===== config.mk =====
export PLATFORM = ihp-sg13g2
export DESIGN_NAME = morse_key_timer
export DESIGN_NICKNAME = d
export VERILOG_FILES = /design/src/rtl/morse_key_timer.sv
export SDC_FILE = /design/constraint.sdc
export NUM_CORES = 1
export LEC_CHECK = 0
export ABC_CLOCK_PERIOD_IN_PS = 3110
export BUFFER_PORTS_ARGS = -buffer_cell sg13g2_buf_4
export CORE_MARGIN = 25
export CORE_UTILIZATION = 60
export CTS_CLUSTER_DIAMETER = 80
export DETAILED_ROUTE_END_ITERATION = 10
export GPL_TIMING_DRIVEN = 0
export PLACE_DENSITY = 0.88
export SLEW_MARGIN = 20
export SYNTH_ARGS = -nofsm -noshare
export SYNTH_HDL_FRONTEND = slang
export SYNTH_SLANG_ARGS = --single-unit

===== constraint.sdc =====
create_clock -name clk -period 3.11 [get_ports clk]
set_input_delay 0.311 -clock clk [delete_from_list [all_inputs] [get_ports clk]]
set_output_delay 0.311 -clock clk [all_outputs]
set_load 0.02 [all_outputs]

===== src/rtl/morse_key_timer.sv =====
// ============================================================================
// morse_key_timer
// ----------------------------------------------------------------------------
// Purpose
//   First stage of the Morse-to-UART path. It measures how long a debounced
//   key is held and released, in Morse time units, and turns those durations
//   into one-cycle classification pulses:
//     dot  - a press shorter than DASH_MIN units has just ended
//     dash - a press of DASH_MIN units or more has just ended
//     lg   - the key has stayed released for LG_MIN units after a symbol
//     wg   - the key has stayed released for WG_MIN units after a symbol
//   Downstream logic (symbol shift register, symbol counter, ROM/UART write
//   enable) consumes these pulses. Nothing is stored here beyond timing.
//
// Ports
//   clk    in   system clock
//   reset  in   synchronous, active-high reset
//   b      in   debounced key level, 1 = pressed
//   dot    out  one-cycle pulse, short press completed
//   dash   out  one-cycle pulse, long press completed
//   lg     out  one-cycle pulse, letter gap elapsed
//   wg     out  one-cycle pulse, word gap elapsed
//   busy   out  level, high whenever the FSM is not idle
//
// Handshake
//   There is no valid/ready pairing: b is a free-running level sampled on
//   every rising clk edge, and each pulse output is a registered, single-cycle
//   strobe that the consumer must accept in the cycle it is high. At most one
//   of dot/dash/lg/wg is high in any cycle.
// ============================================================================
module morse_key_timer #(
    parameter int UNIT_CYCLES = 5_000_000,
    parameter int DASH_MIN    = 2,
    parameter int LG_MIN      = 2,
    parameter int WG_MIN      = 6,
    parameter int CNT_W       = 4
) (
    input  logic clk,
    input  logic reset,
    input  logic b,
    output logic dot,
    output logic dash,
    output logic lg,
    output logic wg,
    output logic busy
);

    // Prescaler width; UNIT_CYCLES >= 2 keeps this at least one bit.
    localparam int PW = $clog2(UNIT_CYCLES);

    localparam logic [PW-1:0]    PRE_LAST  = PW'(UNIT_CYCLES - 1);
    localparam logic [CNT_W-1:0] UNITS_MAX = {CNT_W{1'b1}};
    localparam logic [CNT_W-1:0] DASH_U    = CNT_W'(DASH_MIN);
    localparam logic [CNT_W-1:0] LG_U      = CNT_W'(LG_MIN);
    localparam logic [CNT_W-1:0] WG_U      = CNT_W'(WG_MIN);

    typedef enum logic [1:0] {
        IDLE  = 2'd0,
        PRESS = 2'd1,
        GAP   = 2'd2,
        LGAP  = 2'd3
    } state_t;

    state_t            state;
    state_t            state_next;

    logic [PW-1:0]     prescaler;
    logic [PW-1:0]     prescaler_next;
    logic [CNT_W-1:0]  units;
    logic [CNT_W-1:0]  units_next;

    logic              dot_next;
    logic              dash_next;
    logic              lg_next;
    logic              wg_next;

    // Timebase helpers: what the counters become on this edge if nothing
    // clears them.
    logic              tick;
    logic [PW-1:0]     prescaler_inc;
    logic [CNT_W-1:0]  units_inc;

    assign tick          = (prescaler == PRE_LAST);
    assign prescaler_inc = tick ? '0 : prescaler + PW'(1);
    // Saturate so a very long press still reads as "many units" rather than
    // wrapping back into dot territory.
    assign units_inc     = (tick && (units != UNITS_MAX)) ? units + CNT_W'(1) : units;

    // ------------------------------------------------------------------------
    // State and output registers
    // ------------------------------------------------------------------------
    always_ff @(posedge clk) begin
        if (reset) begin
            state     <= IDLE;
            prescaler <= '0;
            units     <= '0;
            dot       <= 1'b0;
            dash      <= 1'b0;
            lg        <= 1'b0;
            wg        <= 1'b0;
        end else begin
            state     <= state_next;
            prescaler <= prescaler_next;
            units     <= units_next;
            dot       <= dot_next;
            dash      <= dash_next;
            lg        <= lg_next;
            wg        <= wg_next;
        end
    end

    // ------------------------------------------------------------------------
    // Next-state and next-output logic
    // ------------------------------------------------------------------------
    always_comb begin
        state_next     = state;
        prescaler_next = prescaler_inc;
        units_next     = units_inc;
        dot_next       = 1'b0;
        dash_next      = 1'b0;
        lg_next        = 1'b0;
        wg_next        = 1'b0;

        unique case (state)
            IDLE: begin
                if (b) begin
                    state_next     = PRESS;
                    prescaler_next = '0;
                    units_next     = '0;
                end
            end

            PRESS: begin
                if (!b) begin
                    state_next     = GAP;
                    prescaler_next = '0;
                    units_next     = '0;
                    // Classify on the count including this edge's tick, so a
                    // press of exactly DASH_MIN whole units is already a dash.
                    if (units_inc >= DASH_U) begin
                        dash_next = 1'b1;
                    end else begin
                        dot_next  = 1'b1;
                    end
                end
            end

            GAP: begin
                // A press always wins over a threshold landing on the same edge.
                if (b) begin
                    state_next     = PRESS;
                    prescaler_next = '0;
                    units_next     = '0;
                end else if (tick && (units_inc == LG_U)) begin
                    state_next = LGAP;
                    lg_next    = 1'b1;
                end
            end

            LGAP: begin
                // Units keep running from the gap start so the word gap is
                // measured from the end of the symbol, not from the lg pulse.
                if (b) begin
                    state_next     = PRESS;
                    prescaler_next = '0;
                    units_next     = '0;
                end else if (tick && (units_inc == WG_U)) begin
                    state_next = IDLE;
                    wg_next    = 1'b1;
                end
            end

            default: begin
                state_next = IDLE;
            end
        endcase
    end

    assign busy = (state != IDLE);

endmodule


==> flow_metrics.py <==
metrics = {
    "clocking": {
        "tritoncts": "done",
        "clkTransAtPathRegs_ps": 40,
        "cts_resized": 0,
        "cts-root-buf": "buf_4",
        "cts_hold_buffers": 0,
        "clkLatencyLatePin_ps": 220,
        "clk_path_buf_depth": 2,
        "clock-sinks": 33,
        "htree_levels": 3,
        "cts_setup_buffers": 0,
        "cts_made_buffers": 9,
    },
    "routing": {
        "route.final.wire_length_um": 4340,
        "first_pass_iters": 4,
        "wl_metal4_um": 149,
        "ant_nets": 0,
        "wirelength_metal2_um": 2400,
        "vias_per_cell": 5.56,
        "via_count": 1291,
        "drt_iter0_drc": 95,
        "metal3WireLength_um": 1790,
        "wire_per_inst_um": 18.7,
        "drc": 0,
    },
    "grt": {
        "grt_max_degree": 9,
        "gr-total-overflow": 0,
        "grt_use_total": 0.0465,
        "grt_pass1_vias": 1275,
        "antenna_found_initial": 0,
        "grt_pass1_wl_um": 7370,
    },
    "sta": {
        "rsz0062_at_grt": "no",
        "period_share": 0.450,
        "skew_ps": 3.74,
        "max_freq_mhz": 715,
        "drv_slew": 0,
        "drv_fanout": 0,
        "tightestPinTransition_ps": 281,
        "setup_viol": 0,
        "finalCriticalPeriod_ps": 1400,
        "fin_tns_setup_ps": 0,
        "finalHoldViolations": 0,
        "slew_headroom": 0.888,
    },
    "worst_setup_path": {
        "cp.required_ps": 3210,
        "slowest_stage": "dfrbpq_1",
        "worstPathCellList": "nand4_1, buf_4, nor4_2, and4_1, buf_8, buf_1, and4_1, nor3_1",
        "cp-end-kind": "register",
        "cp_max_fo": 8,
        "crit_type": "register to register",
        "cp.arrival_ps": 1500,
        "startpoint_type": "register",
        "cpMostUsedCell": "and4_1",
        "critPathMaxStageDelay_ps": 240,
        "rrSetupSlack_ps": 1710,
    },
    "logic_synthesis": {
        "yosysTopAreaCell": "dfrbpq_1",
        "syn_area_per_cell_um2": 17.5,
        "ys_warn_count": 1,
        "synth_cell_types": 27,
        "yosys.area_share.xor_xnor": 0.109,
        "synth_area_leaders": "dfrbpq_1 (53%), nor2_1 (7.4%), xor2_1 (5.7%)",
        "ys_ff_latch": 33,
        "synth.mux.area_fraction": 0,
        "synth_cells": 175,
        "synth_seq_area_share": 0.528,
        "synth_top_area_frac": 0.528,
        "synth_compound_area_frac": 0.0267,
        "synth_comb_area_leader": "simple AND/OR/NAND/NOR gates",
        "synth_simple_gate_area_share": 0.302,
        "netlist_area_mm2": 0.00306,
    },
    "floorplanning": {
        "taps": 0,
        "chipHeight_um": 121,
        "die_w_um": 121,
        "rows": 18,
        "core_mm2": 0.00480,
        "pin_count": 8,
        "start_util": 0.638,
        "fp.dieArea_mm2": 0.0147,
    },
    "finish": {
        "antenna_cells": 0,
        "post-route-util": 0.745,
        "fillers": 215,
        "final_net_count": 230,
        "syn_to_final_growth_pct": 16.9,
        "drive_gt1_frac": 0.0948,
    },
    "hold_path": {
        "hold_path.class": "input port to register",
    },
    "pwr": {
        "peakVddDrop_uv": 1910,
        "p_leak_nw": 92.2,
        "comb_power_share": 0.027,
        "pwr-share-clk": 0.262,
        "p_int_w": 0.000697,
        "seq_power_share": 0.711,
        "switching_share": 0.146,
        "switching_power_w": 0.000119,
        "power.density_mw_per_mm2": 228,
        "power_w": 0.000816,
    },
    "place": {
        "port_buffers": 7,
        "gp_congestion": 0.506,
        "dp.final_hpwl_um": 3330,
    },
    "run_status": {
        "status": "finished clean",
    },
    "run": {
        "drv_cap": 0,
    },
}
Yosys cell counts:
| cell | number |
|---|---|
| xor2_1 | 12 |
| buf_1 | 2 |
| dfrbpq_1 | 33 |
| nand2_1 | 13 |
| nor3_1 | 5 |
| tiehi | 1 |
| or2_1 | 1 |
| nor4_2 | 2 |
| nor2_1 | 31 |
| a21oi_1 | 5 |
| nand2b_1 | 2 |
| inv_1 | 8 |
| nand2_2 | 1 |
| and2_1 | 2 |
| nand3_1 | 9 |
| or4_1 | 3 |
| nor3_2 | 1 |
| o21ai_1 | 4 |
| nor2b_1 | 3 |
| or3_1 | 1 |
| and3_1 | 2 |
| buf_4 | 1 |
| nor4_1 | 7 |
| buf_8 | 1 |
| xnor2_1 | 11 |
| and4_1 | 7 |
| nand4_1 | 7 |
routing by layer:
metal / part of all wire / track usage / vias to the layer above
Metal1: - / - / 702
Metal5: 0 / 0 / -
Metal3: 0.41 / 0.0669 / 28
Metal2: 0.55 / 0.126 / 561
Metal4: 0.034 / 0 / 0
placed cells by master (no fill, tap or decap), types with 3 or more instances in the layout:
master	instances
xnor2_1	11
inv_1	15
xor2_1	12
nor2_1	31
a21oi_1	5
o21ai_1	4
and4_1	7
or4_1	3
nand2_1	13
dfrbpq_1	33
nor3_1	5
nand3_1	9
nand4_1	7
nor4_1	7
nor2b_1	3
buf_1	4
buf_4	17
tiehi	33
critical path: cells and delay by family (launching register included):
family | cells | cell delay (ps)
and+or+nand+nor | 5 | 680
buffers and inverters | 3 | 350
DFF | 1 | 240
path summary, 6_finish.rpt:
| check | start | to | depth (start not counted) |
|---|---|---|---|
| worst max register to register | prescaler[0] | units[2] | 8 |
| worst max-delay path | prescaler[0] | units[2] | 8 |
| worst min-delay path | reset | state[0] | 4 |
| worst min register to register | prescaler[0] | prescaler[0] | 1 |
kinds of logic after synthesis:
logic type             Yosys count
other                            1
buffers and inverters           12
XOR/XNOR                        23
AND/OR/NAND/NOR                 97
AO/OA/AOI/OAI                    9
flip-flops                      33
through the flow:
step                      hold slack (ps)  instance area [um^2]  instances  worst slack [ps]
after floorplan                       283                  3290        207              1910
after global placement                296                  3390        214              1840
after detailed placement              319                  3410        216              1730
after CTS                             308                  3580        232              1710
after global routing                  311                  3580        232              1590
final                                 316                  3580        232              1710
power groups by stage:
stage	Sequential [W]	Combinational [W]	Clock (W)
global placement	0.000586	0.0000205	0
CTS	0.000579	0.0000216	0.000221
global route	0.000579	0.0000255	0.000241
floorplan	0.000586	0.0000141	0
detailed placement	0.000586	0.0000215	0
finish	0.000580	0.0000222	0.000214
flip-flops by register name, summed over array words and instances (netlist names):
register / cells
wg: 1
dot: 1
state: 2
dash: 1
lg: 1
units: 4
prescaler: 23
cell type report:
type,instances,area [um^2],area share
plain buffers,4,52.6,0.0147
clock buffers,9,131,0.0365
tie cells,33,240,0.0669
flip-flops and latches,33,1620,0.452
multi-input cells,129,1340,0.375
repair buffers,9,116,0.0325
inverters,8,43.5,0.0122
clock inverters,7,38.1,0.0106
(Power assumes the default switching activity.)
